`src/rtl/button_conditioner_pkg.sv`:
```
// Shared definitions for the push-button front-end: channel FSM states, button
// indices and default timing constants.
package button_conditioner_pkg;

    typedef enum logic [2:0] {
        StIdle,
        StDbPress,
        StPressed,
        StHeld,
        StDbRel
    } btn_state_e;

    localparam int unsigned BTN_MODE       = 0;
    localparam int unsigned BTN_RESET      = 1;
    localparam int unsigned BTN_START_STOP = 2;
    localparam int unsigned BTN_EDIT_SHIFT = 3;
    localparam int unsigned BTN_INC        = 4;

    localparam int unsigned DEF_N_BTN        = 5;
    localparam int unsigned DEF_DEBOUNCE_CYC = 1_000_000;
    localparam int unsigned DEF_LONG_CYC     = 100_000_000;
    localparam int unsigned DEF_REPEAT_CYC   = 20_000_000;
    localparam logic [4:0]  DEF_REPEAT_MASK  = 5'(1 << BTN_INC);

    function automatic int unsigned max3(input int unsigned a, input int unsigned b,
                                         input int unsigned c);
        int unsigned m;
        m = (a > b) ? a : b;
        return (m > c) ? m : c;
    endfunction

endpackage

```
`src/rtl/button_conditioner_channel.sv`:
```
// One button channel: 2-flop synchroniser, debounce FSM and hold/repeat counters.
// All outputs are registered one-cycle pulses except the debounced level.
module button_conditioner_channel
    import button_conditioner_pkg::*;
#(
    parameter int unsigned DEBOUNCE_CYC = DEF_DEBOUNCE_CYC,
    parameter int unsigned LONG_CYC     = DEF_LONG_CYC,
    parameter int unsigned REPEAT_CYC   = DEF_REPEAT_CYC,
    parameter int unsigned CNT_W        = 27,
    parameter bit          REPEAT_EN    = 1'b0
) (
    input  logic clk,
    input  logic reset_n,
    input  logic btn_raw,
    output logic level,
    output logic press_pulse,
    output logic release_pulse,
    output logic long_pulse,
    output logic repeat_pulse
);

    localparam logic [CNT_W-1:0] DB_LAST   = CNT_W'(DEBOUNCE_CYC - 1);
    localparam logic [CNT_W-1:0] LONG_LAST = CNT_W'(LONG_CYC - 1);
    localparam logic [CNT_W-1:0] REP_LAST  = CNT_W'(REPEAT_CYC - 1);

    logic             sync_q1;
    logic             sync_q2;
    btn_state_e       state_q;
    logic [CNT_W-1:0] dcnt_q;
    logic [CNT_W-1:0] hcnt_q;
    logic [CNT_W-1:0] rcnt_q;
    logic             long_flag_q;

    always_ff @(posedge clk) begin
        if (!reset_n) begin
            sync_q1       <= 1'b0;
            sync_q2       <= 1'b0;
            state_q       <= StIdle;
            dcnt_q        <= '0;
            hcnt_q        <= '0;
            rcnt_q        <= '0;
            long_flag_q   <= 1'b0;
            level         <= 1'b0;
            press_pulse   <= 1'b0;
            release_pulse <= 1'b0;
            long_pulse    <= 1'b0;
            repeat_pulse  <= 1'b0;
        end else begin
            sync_q1       <= btn_raw;
            sync_q2       <= sync_q1;
            press_pulse   <= 1'b0;
            release_pulse <= 1'b0;
            long_pulse    <= 1'b0;
            repeat_pulse  <= 1'b0;

            case (state_q)
                StIdle: begin
                    if (sync_q2) begin
                        state_q <= StDbPress;
                        dcnt_q  <= '0;
                    end
                end
                StDbPress: begin
                    if (!sync_q2) begin
                        state_q <= StIdle;
                    end else if (dcnt_q == DB_LAST) begin
                        state_q     <= StPressed;
                        press_pulse <= 1'b1;
                        level       <= 1'b1;
                        hcnt_q      <= '0;
                        long_flag_q <= 1'b0;
                    end else begin
                        dcnt_q <= dcnt_q + 1'b1;
                    end
                end
                StPressed: begin
                    // hcnt stops at its terminal value: the state leaves PRESSED there.
                    if (hcnt_q == LONG_LAST) begin
                        state_q     <= StHeld;
                        long_pulse  <= 1'b1;
                        long_flag_q <= 1'b1;
                        rcnt_q      <= '0;
                    end else begin
                        hcnt_q <= hcnt_q + 1'b1;
                        if (!sync_q2) begin
                            state_q <= StDbRel;
                            dcnt_q  <= '0;
                        end
                    end
                end
                StHeld: begin
                    if (rcnt_q == REP_LAST) begin
                        rcnt_q       <= '0;
                        repeat_pulse <= REPEAT_EN;
                    end else begin
                        rcnt_q <= rcnt_q + 1'b1;
                    end
                    if (!sync_q2) begin
                        state_q <= StDbRel;
                        dcnt_q  <= '0;
                    end
                end
                StDbRel: begin
                    // hcnt/rcnt hold here so a glitch only delays long/repeat timing.
                    if (sync_q2) begin
                        state_q <= long_flag_q ? StHeld : StPressed;
                    end else if (dcnt_q == DB_LAST) begin
                        state_q       <= StIdle;
                        release_pulse <= 1'b1;
                        level         <= 1'b0;
                    end else begin
                        dcnt_q <= dcnt_q + 1'b1;
                    end
                end
                default: state_q <= StIdle;
            endcase
        end
    end

endmodule

```
`src/rtl/button_conditioner.sv`:
```
// Push-button front-end: one independent synchronise/debounce/event channel per
// button, producing press, release, long-press and auto-repeat pulses.
module button_conditioner
    import button_conditioner_pkg::*;
#(
    parameter int unsigned          N_BTN        = DEF_N_BTN,
    parameter int unsigned          DEBOUNCE_CYC = DEF_DEBOUNCE_CYC,
    parameter int unsigned          LONG_CYC     = DEF_LONG_CYC,
    parameter int unsigned          REPEAT_CYC   = DEF_REPEAT_CYC,
    parameter logic [N_BTN-1:0]     REPEAT_MASK  = DEF_REPEAT_MASK
) (
    input  logic             clk,
    input  logic             reset_n,
    input  logic [N_BTN-1:0] btn_in,
    output logic [N_BTN-1:0] btn_level,
    output logic [N_BTN-1:0] btn_press,
    output logic [N_BTN-1:0] btn_release,
    output logic [N_BTN-1:0] btn_long,
    output logic [N_BTN-1:0] btn_repeat
);

    localparam int unsigned CNT_W = $clog2(max3(DEBOUNCE_CYC, LONG_CYC, REPEAT_CYC));

    for (genvar i = 0; i < N_BTN; i++) begin : g_chan
        button_conditioner_channel #(
            .DEBOUNCE_CYC (DEBOUNCE_CYC),
            .LONG_CYC     (LONG_CYC),
            .REPEAT_CYC   (REPEAT_CYC),
            .CNT_W        (CNT_W),
            .REPEAT_EN    (REPEAT_MASK[i])
        ) u_chan (
            .clk           (clk),
            .reset_n       (reset_n),
            .btn_raw       (btn_in[i]),
            .level         (btn_level[i]),
            .press_pulse   (btn_press[i]),
            .release_pulse (btn_release[i]),
            .long_pulse    (btn_long[i]),
            .repeat_pulse  (btn_repeat[i])
        );
    end

endmodule

```
`config.mk`:
```
export PLATFORM = ihp-sg13g2
export DESIGN_NAME = button_conditioner
export DESIGN_NICKNAME = d
export VERILOG_FILES = /design/src/rtl/button_conditioner_pkg.sv /design/src/rtl/button_conditioner_channel.sv /design/src/rtl/button_conditioner.sv
export SDC_FILE = /design/constraint.sdc
export NUM_CORES = 1
export LEC_CHECK = 0
export BUFFER_PORTS_ARGS = -buffer_cell sg13g2_buf_1
export CORE_MARGIN = 24
export CORE_UTILIZATION = 54
export CTS_CLUSTER_DIAMETER = 80
export DETAILED_ROUTE_END_ITERATION = 8
export PLACE_DENSITY = 0.75
export SYNTH_ARGS = -nofsm -noshare
export SYNTH_HDL_FRONTEND = slang
export SYNTH_HIERARCHICAL = 1
export SYNTH_SLANG_ARGS = --single-unit
```
`constraint.sdc`:
```
create_clock -name clk -period 2.6 [get_ports clk]
set_input_delay 0.13 -clock clk [delete_from_list [all_inputs] [get_ports clk]]
set_output_delay 0.13 -clock clk [all_outputs]
set_load 0.005 [all_outputs]
```
### After elaboration in Yosys (flattened, before gate mapping)

Index checks and enable logic that the tools add are counted.

| word-level totals | value |
|---|---|
| output and inout bits | 25 |
| memories | 0 |
| bits in latches | 0 |
| bits in writable memories | 0 |
| input bits | 7 |
| register bits after elaboration | 348 |
| logic and storage cells | 362 |
| ROM bits | 0 |

| operators by class | value |
|---|---|
| add/subtract/negate cells | 11 |
| shift operators | 0 |
| magnitude comparators | 0 |
| bitwise logic cells | 6 |
| multipliers | 0 |
| div/mod/pow operators | 0 |
| multiplexer cells | 154 |
| equal/unequal tests | 76 |
| reduce and logical (&&, ||, !) cells | 63 |

Operators by type and width:

| operator | number |
|---|---|
| 27-bit 2-to-1 mux | 47 |
| 27-bit case mux with 5 select lines | 5 |
| 27-bit case mux with 2 select lines | 6 |
| 27-bit by 1-bit adder with 27-bit output (second input constant) | 11 |
| 27-bit by 20-bit == test with 1-bit output (second input constant) | 5 |
| 27-bit == test (second input constant) | 5 |
| 3-bit 2-to-1 mux | 35 |
| 3-bit case mux with 5 select lines | 5 |
| 2-bit by 1-bit != test with 1-bit output (second input constant) | 25 |
| 5-bit AND reduction | 10 |
| 1-bit 2-to-1 mux | 46 |
| 4-bit AND reduction | 10 |
| 3-bit by 2-bit == test with 1-bit output (second input constant) | 10 |
| 3-bit AND reduction | 10 |
| 27-bit by 25-bit == test with 1-bit output (second input constant) | 1 |
| 5-bit nonzero test | 5 |
| 2-bit nonzero test | 11 |
| 2-bit != test (second input constant) | 10 |
| 1-bit case mux with 2 select lines | 10 |
| 3-bit by 1-bit == test with 1-bit output (second input constant) | 5 |
| 3-bit == test (second input constant) | 5 |
| 3-bit zero test | 5 |
| 3-bit by 1-bit != test with 1-bit output (second input constant) | 5 |
| 3-bit != test (second input constant) | 5 |
| 3 further kinds | 18 |

### Longest topological paths before layout

Gate-level depths: netlist (run 1).

| depth | value |
|---|---|
| depth in word-level cells | 4 |
| depth in mapped cells | 13 |
| mapped depth without buffers | 7 |

### By module

The synthesis (run 1) kept the hierarchy.

Modules (own cells, without submodules):

| module | cells an instance | area an instance (um^2) | sequential area each (um^2) | times used |
|---|---|---|---|---|
| button_conditioner_channel at g_chan[0].u_chan ... | 450 | 7007.1 | 3135.3 | 4 |
| button_conditioner_channel at g_chan[4].u_chan | 604 | 9786.8 | 4507.0 | 1 |

### Least setup slack after synthesis (run 1)

Ideal clock, no wire load.

| timing path | value |
|---|---|
| kind | reg2reg |
| start point | reg g_chan[4].u_chan.dcnt_q[12] |
| end point | reg g_chan[4].u_chan.hcnt_q[19] |
| setup slack | 1.072 ns |
| arrival time | 1.406 ns |
| cell stages (with the launch flop) | 12 |
| clock period less this slack | 1.528 ns |
| data required time | 2.478 ns |
| setup time | 0.122 ns |
| buffers on the path | 4 |
| cell sequence | dfrbpq_1 > buf_8 > or4_1 > nor4_2 > nand4_1 > or4_1 > buf_4 > and2_2 > buf_8 > buf_16 > or3_1 > a21oi_2 |

| between the ends | value |
|---|---|
| longest elaborated chain between the ends | 3 |

Ends and longest elaborated chain:

| element | RTL line | text |
|---|---|---|
| start: declaration | button_conditioner_channel.sv:29 | `logic [CNT_W-1:0] dcnt_q;` |
| start signal: assignment | button_conditioner_channel.sv:73 | `dcnt_q <= dcnt_q + 1'b1;` |
| start signal: assignment | button_conditioner_channel.sv:112 | `dcnt_q <= dcnt_q + 1'b1;` |
| 27-bit by 20-bit == test with 1-bit output | button_conditioner_channel.sv:66 | `end else if (dcnt_q == DB_LAST) begin` |
| 2-bit by 1-bit != test with 1-bit output (no source line) | - |  |
| 4-bit AND reduction (no source line) | - |  |
| end signal: assignment | button_conditioner_channel.sv:84 | `hcnt_q <= hcnt_q + 1'b1;` |
| end: declaration | button_conditioner_channel.sv:30 | `logic [CNT_W-1:0] hcnt_q;` |

No other way between the ends.
A chain may end at the register's enable or synchronous reset.

### Final worst setup path (run 1)

| timing path | value |
|---|---|
| start point | reg g_chan[3].u_chan.hcnt_q[20] |
| end point | reg g_chan[3].u_chan.dcnt_q[10] |

| between the ends | value |
|---|---|
| longest elaborated chain between the ends | 3 |

Ends and longest elaborated chain:

| element | RTL line | text |
|---|---|---|
| start: declaration | button_conditioner_channel.sv:30 |  |
| start signal: assignment | button_conditioner_channel.sv:84 |  |
| 27-bit == test | button_conditioner_channel.sv:78 | `if (hcnt_q == LONG_LAST) begin` |
| 2-bit != test (no source line) | - |  |
| 5-bit AND reduction (no source line) | - |  |
| end signal: assignment | button_conditioner_channel.sv:73 |  |
| end signal: assignment | button_conditioner_channel.sv:112 |  |
| end: declaration | button_conditioner_channel.sv:29 |  |

No other way between the ends.

==> results of run 1 <==
Yosys cell counts:
master and instances:
sg13g2_nand4_1 147, sg13g2_tiehi 5, sg13g2_nor4_1 34, sg13g2_a22oi_1 19
sg13g2_buf_1 56, sg13g2_buf_2 70, sg13g2_buf_16 5, sg13g2_mux2_1 23
sg13g2_buf_8 14, sg13g2_and2_2 1, sg13g2_xor2_1 51, sg13g2_o21ai_1 188
sg13g2_nor4_2 19, sg13g2_a21o_1 24, sg13g2_or3_2 4, sg13g2_and2_1 118
sg13g2_nor2_2 1, sg13g2_inv_1 80, sg13g2_or3_1 89, sg13g2_a221oi_1 10
sg13g2_a21oi_2 9, sg13g2_tielo 4, sg13g2_nor3_1 67, sg13g2_nand2b_1 23
sg13g2_nor2b_1 37, sg13g2_nand3_1 122, sg13g2_nor3_2 7, sg13g2_or2_1 17
sg13g2_nand2_2 1, sg13g2_buf_4 32, sg13g2_nand2_1 146, sg13g2_and4_1 41
sg13g2_xnor2_1 59, sg13g2_or4_1 51, sg13g2_and3_1 22, sg13g2_nand3b_1 28
sg13g2_a21oi_1 178, sg13g2_nor2_1 253, sg13g2_dfrbpq_1 348, sg13g2_and3_2 1
metrics by stage:
step | util | cells | instance area [µm²] | hold slack (ns)
2_1_floorplan | - | 2747 | 40300 | 0.221
3_3_place_gp | 0.570 | 2719 | 39300 | 0.251
3_5_place_dp | 0.570 | 2719 | 39300 | 0.257
4_1_cts | 0.607 | 2788 | 41900 | 0.208
5_1_grt | 0.607 | 2788 | 41900 | 0.223
6_report | 0.607 | 2788 | 41900 | 0.215
tightest hold or removal path, delay by kind of cell:
kind / cells / cell delay, ns
AOI/OAI and AO/OA: 1 / 0.06
and+or+nand+nor: 1 / 0.19
buffers and inverters: 1 / 0.12
where the power goes:
part / switching [mW] / internal (mW)
logic: 0.182 / 0.0490
registers: 0.00676 / 7.26
clock network: 1.59 / 2.96
state kept, by name (all words and copies together), names as in the netlist:
| register | count |
|---|---|
| g_chan.u_chan/dcnt_q | 135 |
| g_chan.u_chan/hcnt_q | 135 |
| g_chan.u_chan/rcnt_q | 27 |
| g_chan.u_chan/state_q | 15 |
| g_chan.u_chan/level | 5 |
| g_chan.u_chan/long_flag_q | 5 |
| g_chan.u_chan/long_pulse | 5 |
| g_chan.u_chan/press_pulse | 5 |
| g_chan.u_chan/release_pulse | 5 |
| g_chan.u_chan/sync_q1 | 5 |
| g_chan.u_chan/sync_q2 | 5 |
| g_chan.u_chan/repeat_pulse | 1 |
per-layer routing:
layer | part of all wire | GRT usage | wire length [µm]
Metal4 | 0.032 | 0.000477 | 1960
Metal3 | 0.42 | 0.126 | 26000
Metal5 | 0.00031 | 0 | 19
Metal2 | 0.55 | 0.212 | 34100
area by class of cell:
| class | count | share of cell area |
|---|---|---|
| clock buffers | 58 | 0.0576 |
| flip-flops and latches | 348 | 0.407 |
| clock inverters | 6 | 0.000910 |
| inverters | 80 | 0.0104 |
| tie cells | 352 | 0.0610 |
| multi-input cells | 1790 | 0.435 |
| repair buffers | 154 | 0.0279 |
cells by family (layout without fill, tap and decap cells):
group | count (synthesis) | in the layout | synth area share
simple gates | 1229 | 1229 | 0.320
compound gates | 428 | 428 | 0.109
flops | 348 | 348 | 0.451
buf+inv | 257 | 298 | 0.0661
xor+xnor | 110 | 110 | 0.0422
mux | 23 | 23 | 0.0110
other cells | 9 | 352 | 0.00173
repair_timing:
| action | CTS | global route |
|---|---|---|
| setup buffers | 0 | 0 |
| endpoints found under the setup margin | 0 | 0 |
| hold buffers | 5 | 0 |
| endpoints found under the hold margin | 5 | 0 |
worst min path at each step:
| stage | end | slack (ns) | cells past startpoint |
|---|---|---|---|
| after detailed placement | g_chan[2].u_chan/sync_q2 | 0.26 | 1 |
| after CTS | g_chan[1].u_chan/long_flag_q | 0.21 | 3 |
| final | g_chan[1].u_chan/hcnt_q[7] | 0.22 | 3 |
| after global placement | g_chan[2].u_chan/sync_q2 | 0.25 | 1 |
| after floorplan | g_chan[0].u_chan/sync_q1 | 0.22 | 1 |
| after global routing | g_chan[4].u_chan/dcnt_q[0] | 0.22 | 3 |
cells in the final DEF (no fill, tap or decap), drive strengths merged, types with 51 or more instances in the layout:
| cell type | Yosys | layout |
|---|---|---|
| or4 | 51 | 51 |
| nor3 | 74 | 74 |
| and2 | 119 | 119 |
| xnor2 | 59 | 59 |
| nand3 | 122 | 122 |
| inv | 80 | 86 |
| o21ai | 188 | 188 |
| xor2 | 51 | 51 |
| nand4 | 147 | 147 |
| nor2 | 254 | 254 |
| a21oi | 187 | 187 |
| tiehi | 5 | 348 |
| dfrbpq | 348 | 348 |
| nor4 | 53 | 53 |
| or3 | 93 | 93 |
| buf | 177 | 207 |
| nand2 | 147 | 147 |
==> impl_metrics.json, run 1 <==
{
  "clkSinkCount": 348,
  "grt_antenna_before_repair": 0,
  "critical_path.endpoint": "g_chan[3].u_chan/dcnt_q[10]",
  "timing.fmax_mhz": 475,
  "slowest_delay_ns": 0.43,
  "setup.worst_path.start": "g_chan[3].u_chan/hcnt_q[20]",
  "grt_pass1_vias": 17500,
  "crit_path_top_delay_cell": "sg13g2_a221oi_1",
  "ys_seq_area_frac": 0.451,
  "gpl.final_weighted_congestion": 0.472,
  "finalWorstPathRequiredPeriod_ns": 2.11,
  "timing.final.crit_share": 0.810,
  "firstDrtPassIters": 5,
  "worst_r2r_path_depth": 7,
  "mapped_cells": 2404,
  "die_width_um": 313,
  "run_status": "finished, final reports clean",
  "setup.worst_path.class": "reg2reg",
  "worst-endpoint-required_ns": 2.80,
  "track_usage": 0.0825,
  "yosysUniqueCellTypes": 40,
  "holdCritPathClass": "in2reg",
  "seqCellArea_um2": 17000,
  "finalWorstSetupSlack_ns": 0.494,
  "ys_seq_elements": 348,
  "final_antenna_net_count": 0,
  "endpoint_kind": "register",
  "flow.area_growth_from_synthesis_pct": 10.7,
  "grt-ovfl-total": 0,
  "grt_pass1_wl_um": 104000,
  "slew-limit-headroom": 0.815,
  "detail_route.wirelength_um": 62100,
  "holdCritStartpoint": "reset_n",
  "clkTransAtPathRegs_ns": 0.03,
  "rsz0062_at_grt": "false",
  "family_with_the_most_delay_on_the_worst_path": "simple AND/OR/NAND/NOR gates",
  "post_cts.resized_instances": 0,
  "largest_clock_skew_in_the_final_design_ns": 0.0130,
  "worst_setup_path_start_kind": "register",
  "timing.critical_path.fanout_max": 8,
  "r2r_end": "g_chan[3].u_chan/dcnt_q[10]",
  "drt_first_iter_violations": 1109,
  "rr_startpoint": "g_chan[3].u_chan/hcnt_q[20]",
  "fill_cells": 3624,
  "timing.setup.tns_ns": 0,
  "drv_cap": 0,
  "place_worst_setup_slack_ns": 0.530,
  "synth_top_area_cell": "sg13g2_dfrbpq_1",
  "core-area_um2": 69000,
  "worst-slew-pin-transition_ns": 0.465,
  "power_leakage_nw": 1870,
  "finalHoldViolations": 0,
  "clkLatencyLatePin_ns": 0.34,
  "r2r_setup_slack_ns": 0.49,
  "syn-mean-instance-area_um2": 15.7,
  "synthesis.area_um2": 37800,
  "die_h_um": 313,
  "power.total_mw": 12.1,
  "num_vias": 17600,
  "placement.io_buffers": 27,
  "finalSetupViolations": 0,
  "numCtsBuffers": 54,
  "pwr_density_cell_nw_per_um2": 288,
  "drt_drc_violations_left": 0,
  "series_of_cell_instances_along_the_critical_path": "and4_1 > nand3_1 > or4_1 > a221oi_1 > buf_1 > nor2_1 > o21ai_1",
  "floorplan.io_pins": 32,
  "tritoncts": "built",
  "tap-cell-count": 0,
  "synth_warnings": 8,
  "multi_input_comb_area_um2": 18200,
  "max-clock-path-buffers": 3,
  "die_area_um2": 97700,
  "maxSlewViolCount": 0,
  "dp_hpwl_um": 46500,
  "timing.critical_path.buf_inv": 1,
  "cts.htree.levels": 3,
  "drv_fanout": 0,
  "drive_gt1_frac": 0.0384,
  "rows": 69,
  "vdd_ir_drop_max_v": 0.00484,
  "final_nets": 2787,
  "cts_root_buf": "sg13g2_buf_8",
  "wl_per_cell_um": 22.3,
  "synth.top_cells.by_area": "sg13g2_dfrbpq_1 (45%), sg13g2_nor2_1 (4.9%), sg13g2_o21ai_1 (4.5%)",
  "synth_top_cell_area_share": 0.451,
  "start_util": 0.548,
  "diodes": 0,
  "grt_start_max_net_pins": 9,
  "worstPathArrival_ns": 2.31,
  "crit_cells": 7,
  "via_per_inst": 6.31
}
Note: power is estimated with default switching activity, not from simulation.
==> run 2, diff against run 1 <==
--- a/config.mk
+++ b/config.mk
@@ -10,7 +10,7 @@
 export CORE_UTILIZATION = 54
 export CTS_CLUSTER_DIAMETER = 80
 export DETAILED_ROUTE_END_ITERATION = 8
-export PLACE_DENSITY = 0.75
+export PLACE_DENSITY = 0.78
 export SYNTH_ARGS = -nofsm -noshare
 export SYNTH_HDL_FRONTEND = slang
 export SYNTH_HIERARCHICAL = 1
==> constraint.sdc (replaced) <==
create_clock -name clk -period 1.75 [get_ports clk]
set_input_delay 0.0875 -clock clk [delete_from_list [all_inputs] [get_ports clk]]
set_output_delay 0.0875 -clock clk [all_outputs]
set_load 0.005 [all_outputs]
==> impl_metrics.json, run 2 (synthesized netlist as in run 1, its figures left out) <==
{
  "run_status": "finished, final reports clean",
  "timing.fmax_mhz": 591,
  "worst-endpoint-required_ns": 1.96,
  "die_area_um2": 97700,
  "finalWorstPathRequiredPeriod_ns": 1.69,
  "power_leakage_nw": 1830,
  "finalSetupViolations": 0,
  "holdCritStartpoint": "reset_n",
  "timing.critical_path.fanout_max": 7,
  "finalWorstSetupSlack_ns": 0.0579,
  "placement.io_buffers": 27,
  "finalHoldViolations": 0,
  "crit_path_top_delay_cell": "sg13g2_or4_1",
  "metal3_track_demand_over_resource": 0.125,
  "largest_registers": "g_chan.u_chan/dcnt_q (135), g_chan.u_chan/hcnt_q (135), g_chan.u_chan/rcnt_q (27)",
  "hold-worst-slack_ns": 0.0857,
  "start_util": 0.548,
  "r2r_end": "g_chan[0].u_chan/dcnt_q[22]",
  "largest_clock_skew_in_the_final_design_ns": 0.00765,
  "cts.htree.levels": 3,
  "family_with_the_most_delay_on_the_worst_path": "simple AND/OR/NAND/NOR gates",
  "gr-usage-metal4": 0.00243,
  "final_nets": 2912,
  "slowest_delay_ns": 0.32,
  "drt_first_iter_violations": 1092,
  "gpl.final_weighted_congestion": 0.481,
  "grt_pass1_vias": 17700,
  "place_worst_setup_slack_ns": -0.000316,
  "fill_cells": 3466,
  "drt_drc_violations_left": 0,
  "drive_gt1_frac": 0.0542,
  "numCtsBuffers": 54,
  "clkLatencyLatePin_ns": 0.34,
  "tap-cell-count": 0,
  "detail_route.wirelength_um": 63900,
  "maxSlewViolCount": 0,
  "wl_per_cell_um": 21.9,
  "max-clock-path-buffers": 3,
  "grt-ovfl-total": 0,
  "clkSinkCount": 348,
  "rr_startpoint": "g_chan[0].u_chan/hcnt_q[17]",
  "pwr_density_cell_nw_per_um2": 418,
  "hold_path_depth": 2,
  "tritoncts": "built",
  "track_usage": 0.0838,
  "vdd_ir_drop_max_v": 0.00704,
  "endpoint_kind": "register",
  "dpl.cell_count": 2812,
  "setup.worst_path.class": "reg2reg",
  "series_of_cell_instances_along_the_critical_path": "nor4_2 > nand4_1 > or4_1 > buf_1 > a21o_2 > buf_1 > a21oi_1",
  "worst_r2r_path_depth": 7,
  "firstDrtPassIters": 5,
  "timing.final.crit_share": 0.967,
  "rsz0062_at_grt": "true",
  "drv_cap": 0,
  "holdCritPathClass": "in2reg",
  "timing.critical_path.buf_inv": 2,
  "critical-path-top-cell-by-count": "sg13g2_buf_1",
  "timing.hold.worst_endpoint": "g_chan[2].u_chan/sync_q1",
  "clkTransAtPathRegs_ns": 0.03,
  "drv_fanout": 0,
  "grt_pass1_wl_um": 106000,
  "die_h_um": 313,
  "worstPathArrival_ns": 1.90,
  "floorplan.io_pins": 32,
  "die_width_um": 313,
  "dp_hpwl_um": 47500,
  "r2r_setup_slack_ns": 0.06,
  "most-common-layout-cells": "sg13g2_dfrbpq_1 (348), sg13g2_tiehi (348), sg13g2_nor2_1 (253), sg13g2_buf_1 (236), sg13g2_o21ai_1 (188)",
  "finalNonFillerCells": 2914,
  "worst_setup_path_start_kind": "register",
  "grt_antenna_before_repair": 0,
  "final_antenna_net_count": 0,
  "flow.area_growth_from_synthesis_pct": 13.6,
  "power.total_mw": 17.9,
  "grt-busiest-layer": "Metal2",
  "worst-slew-pin-transition_ns": 0.422,
  "diodes": 0,
  "num_vias": 18300,
  "grt_start_max_net_pins": 9,
  "groute.layer.metal2.usage": 0.217,
  "cts_root_buf": "sg13g2_buf_8",
  "via_per_inst": 6.27,
  "core-area_um2": 69000,
  "rows": 69,
  "slew-limit-headroom": 0.832
}
run 2: routing by layer:
layer | vias up | wire [µm]
Metal1 | 9461 | -
Metal2 | 8240 | 34800
Metal3 | 555 | 26200
Metal4 | 6 | 2860
Metal5 | - | 19
run 2: how the worst max path moves through the flow:
| stage | start | to | slack (ns) | depth (start not counted) |
|---|---|---|---|---|
| after floorplan | g_chan[4].u_chan/dcnt_q[12] | g_chan[4].u_chan/hcnt_q[19] | 0.22 | 11 |
| after detailed placement | g_chan[4].u_chan/dcnt_q[25] | g_chan[4].u_chan/hcnt_q[16] | -0.0003 | 8 |
| after global placement | g_chan[4].u_chan/dcnt_q[25] | g_chan[4].u_chan/hcnt_q[18] | 0.06 | 8 |
| after CTS | g_chan[1].u_chan/hcnt_q[10] | g_chan[1].u_chan/dcnt_q[13] | 0.02 | 8 |
| final | g_chan[0].u_chan/hcnt_q[17] | g_chan[0].u_chan/dcnt_q[22] | 0.06 | 7 |
| after global routing | g_chan[2].u_chan/hcnt_q[12] | g_chan[2].u_chan/dcnt_q[25] | -0.02 | 8 |
run 2: per-stage QoR:
stage           util    TNS, ns  cell area [µm²]
3_5_place_dp   0.581  -0.000316            40100
3_3_place_gp   0.581          0            40100
4_1_cts        0.618          0            42600
2_1_floorplan      -          0            40300
6_report       0.623          0            42900
5_1_grt        0.623     -0.105            42900
run 2: worst register-to-register path: stages, from the launching register on:
cell	delay [ns]
sg13g2_dfrbpq_1	0.21
sg13g2_nor4_2	0.21
sg13g2_nand4_1	0.22
sg13g2_or4_1	0.32
sg13g2_buf_1	0.14
sg13g2_a21o_2	0.22
sg13g2_buf_1	0.16
sg13g2_a21oi_1	0.09
run 2: final cells by class:
class	instances	area, µm²	area share
inverters	80	435	0.0101
flip-flops and latches	348	17000	0.397
tie cells	352	2550	0.0595
multi-input cells	1790	18300	0.425
clock inverters	7	41.7	0.000972
clock buffers	58	2410	0.0562
repair buffers	279	2180	0.0509
run 2: report_power, final:
part,internal (mW),total (mW),switching (mW)
clock,4.39,6.77,2.38
sequential,10.8,10.8,0.0134
combinational,0.0874,0.359,0.271
total,15.3,17.9,2.66
run 2: timing repair:
action | in CTS | in global routing
hold buffers | 5 | 0
setup endpoints to repair | 7 | 126
endpoints found under the hold margin | 5 | 0
pin swaps | 3 | 22
resized for setup | 1 | 28
setup buffers | 2 | 30
==> run 3, diff against run 2 <==
--- a/config.mk
+++ b/config.mk
@@ -8,6 +8,7 @@
 export BUFFER_PORTS_ARGS = -buffer_cell sg13g2_buf_1
 export CORE_MARGIN = 24
 export CORE_UTILIZATION = 54
+export CTS_BUF_LIST = sg13g2_buf_16
 export CTS_CLUSTER_DIAMETER = 80
 export DETAILED_ROUTE_END_ITERATION = 8
 export PLACE_DENSITY = 0.78
==> impl_metrics.json, run 3 (synthesized netlist as in run 1, its figures left out) <==
{
  "run_status": "finished, final reports clean",
  "die_width_um": 313,
  "slew-limit-headroom": 0.827,
  "drt_first_iter_violations": 1037,
  "drv_fanout": 0,
  "die_h_um": 313,
  "drive_gt1_frac": 0.0542,
  "numCtsBuffers": 54,
  "finalWorstPathRequiredPeriod_ns": 1.68,
  "rsz0062_at_grt": "true",
  "timing.fmax_mhz": 596,
  "timing.final.crit_share": 0.959,
  "core-area_um2": 69000,
  "cts_root_buf": "sg13g2_buf_16",
  "critical-path-top-cell-by-count": "sg13g2_buf_2",
  "family_with_the_most_delay_on_the_worst_path": "simple AND/OR/NAND/NOR gates",
  "series_of_cell_instances_along_the_critical_path": "nor4_2 > nand4_1 > or4_1 > a221oi_1 > buf_2 > buf_2 > o21ai_1 > a21oi_1",
  "worst_setup_path_start_kind": "register",
  "clkSinkCount": 348,
  "tritoncts": "built",
  "grt_antenna_before_repair": 0,
  "setup.worst_path.start": "g_chan[2].u_chan/hcnt_q[12]",
  "finalHoldViolations": 0,
  "rr_startpoint": "g_chan[2].u_chan/hcnt_q[12]",
  "dp_hpwl_um": 47500,
  "dpl.cell_count": 2812,
  "clkTransAtPathRegs_ns": 0.02,
  "worst-slew-pin-transition_ns": 0.433,
  "setup.worst_path.class": "reg2reg",
  "timing.critical_path.fanout_max": 8,
  "cts.htree.levels": 3,
  "wl_per_cell_um": 22.0,
  "grt_pass1_vias": 17700,
  "detail_route.wirelength_um": 64100,
  "pwr_density_cell_nw_per_um2": 425,
  "track_usage": 0.0840,
  "drv_cap": 0,
  "power_leakage_nw": 1830,
  "firstDrtPassIters": 5,
  "timing.setup.tns_ns": 0,
  "grt_start_max_net_pins": 9,
  "diodes": 0,
  "holdCritPathClass": "in2reg",
  "holdCritStartpoint": "reset_n",
  "floorplan.io_pins": 32,
  "drt_drc_violations_left": 0,
  "most-common-layout-cells": "sg13g2_dfrbpq_1 (348), sg13g2_tiehi (348), sg13g2_nor2_1 (253), sg13g2_buf_1 (238), sg13g2_o21ai_1 (188)",
  "largest_clock_skew_in_the_final_design_ns": 0.00579,
  "flow.area_growth_from_synthesis_pct": 14.1,
  "fill_cells": 3438,
  "slowest_delay_ns": 0.31,
  "tap-cell-count": 0,
  "final_antenna_net_count": 0,
  "worstPathArrival_ns": 1.82,
  "rows": 69,
  "num_vias": 18300,
  "via_per_inst": 6.28,
  "multi_input_comb_area_um2": 18300,
  "timing.critical_path.buf_inv": 2,
  "grt_pass1_wl_um": 106000,
  "endpoint_kind": "register",
  "finalSetupViolations": 0,
  "maxSlewViolCount": 0,
  "start_util": 0.548,
  "largest_registers": "g_chan.u_chan/dcnt_q (135), g_chan.u_chan/hcnt_q (135), g_chan.u_chan/rcnt_q (27)",
  "die_area_um2": 97700,
  "grt-ovfl-total": 0,
  "gpl.final_weighted_congestion": 0.481,
  "placement.io_buffers": 27,
  "vdd_ir_drop_max_v": 0.0339,
  "worst-endpoint-required_ns": 1.90,
  "finalWorstSetupSlack_ns": 0.0726,
  "finalNonFillerCells": 2915,
  "final_nets": 2913,
  "clkLatencyLatePin_ns": 0.28,
  "max-clock-path-buffers": 3,
  "crit_path_top_delay_cell": "sg13g2_or4_1",
  "seqCellArea_um2": 17000,
  "fin_util": 0.625,
  "hold-worst-slack_ns": 0.137,
  "place_worst_setup_slack_ns": -0.000316
}
==> run 3: cell count changes in the layout (fill, tap and decap cells not counted) <==
cell | previous run | this run
sg13g2_buf_8 | 12 | 2
sg13g2_nor4_2 | 19 | 20
sg13g2_buf_16 | 48 | 57
sg13g2_buf_1 | 236 | 238
sg13g2_nor4_1 | 34 | 33
sg13g2_inv_4 | 0 | 1
sg13g2_buf_2 | 33 | 32
==> run 3: where the power goes <==
group	internal [mW]	switching (mW)
sequential	10.8	0.0135
combinational	0.0872	0.272
clock	4.75	2.43
total	15.6	2.71
==> run 3: routing by layer <==
layer / part of all wire / wire length, µm / up-vias / global-route usage
Metal3: 0.41 / 26200 / 604 / 0.125
Metal2: 0.54 / 34900 / 8243 / 0.219
Metal5: 0.00012 / 8 / - / 0
Metal1: - / - / 9462 / -
Metal4: 0.047 / 2990 / 4 / 0.00187
==> run 3: area by class of cell <==
cell class	instances	share of cell area
tie cells	352	0.0592
flip-flops and latches	348	0.395
clock buffers	57	0.0599
repair buffers	280	0.0508
multi-input cells	1790	0.424
inverters	80	0.0101
clock inverters	8	0.00122
==> run 3: final timing paths <==
check	slack, ns	cells past startpoint	endpoint
worst max register to register	0.07	8	g_chan[2].u_chan/dcnt_q[12]
worst min-delay path	0.14	2	g_chan[2].u_chan/sync_q1
worst max-delay path	0.07	8	g_chan[2].u_chan/dcnt_q[12]
worst min register to register	0.26	1	g_chan[0].u_chan/sync_q2
==> run 3: timing repair <==
| item | CTS | global route |
|---|---|---|
| hold endpoints to repair | 5 | 0 |
| resized for setup | 1 | 28 |
| pin swaps | 3 | 23 |
| setup endpoints to repair | 7 | 131 |
| hold buffers | 5 | 0 |
| setup buffers | 3 | 30 |
==> run 3: stage by stage <==
step / area, µm² / power, mW
floorplan: 40300 / 11.2
global placement: 40100 / 11.2
detailed placement: 40100 / 11.2
CTS: 42800 / 18.4
global route: 43100 / 18.8
finish: 43100 / 18.4
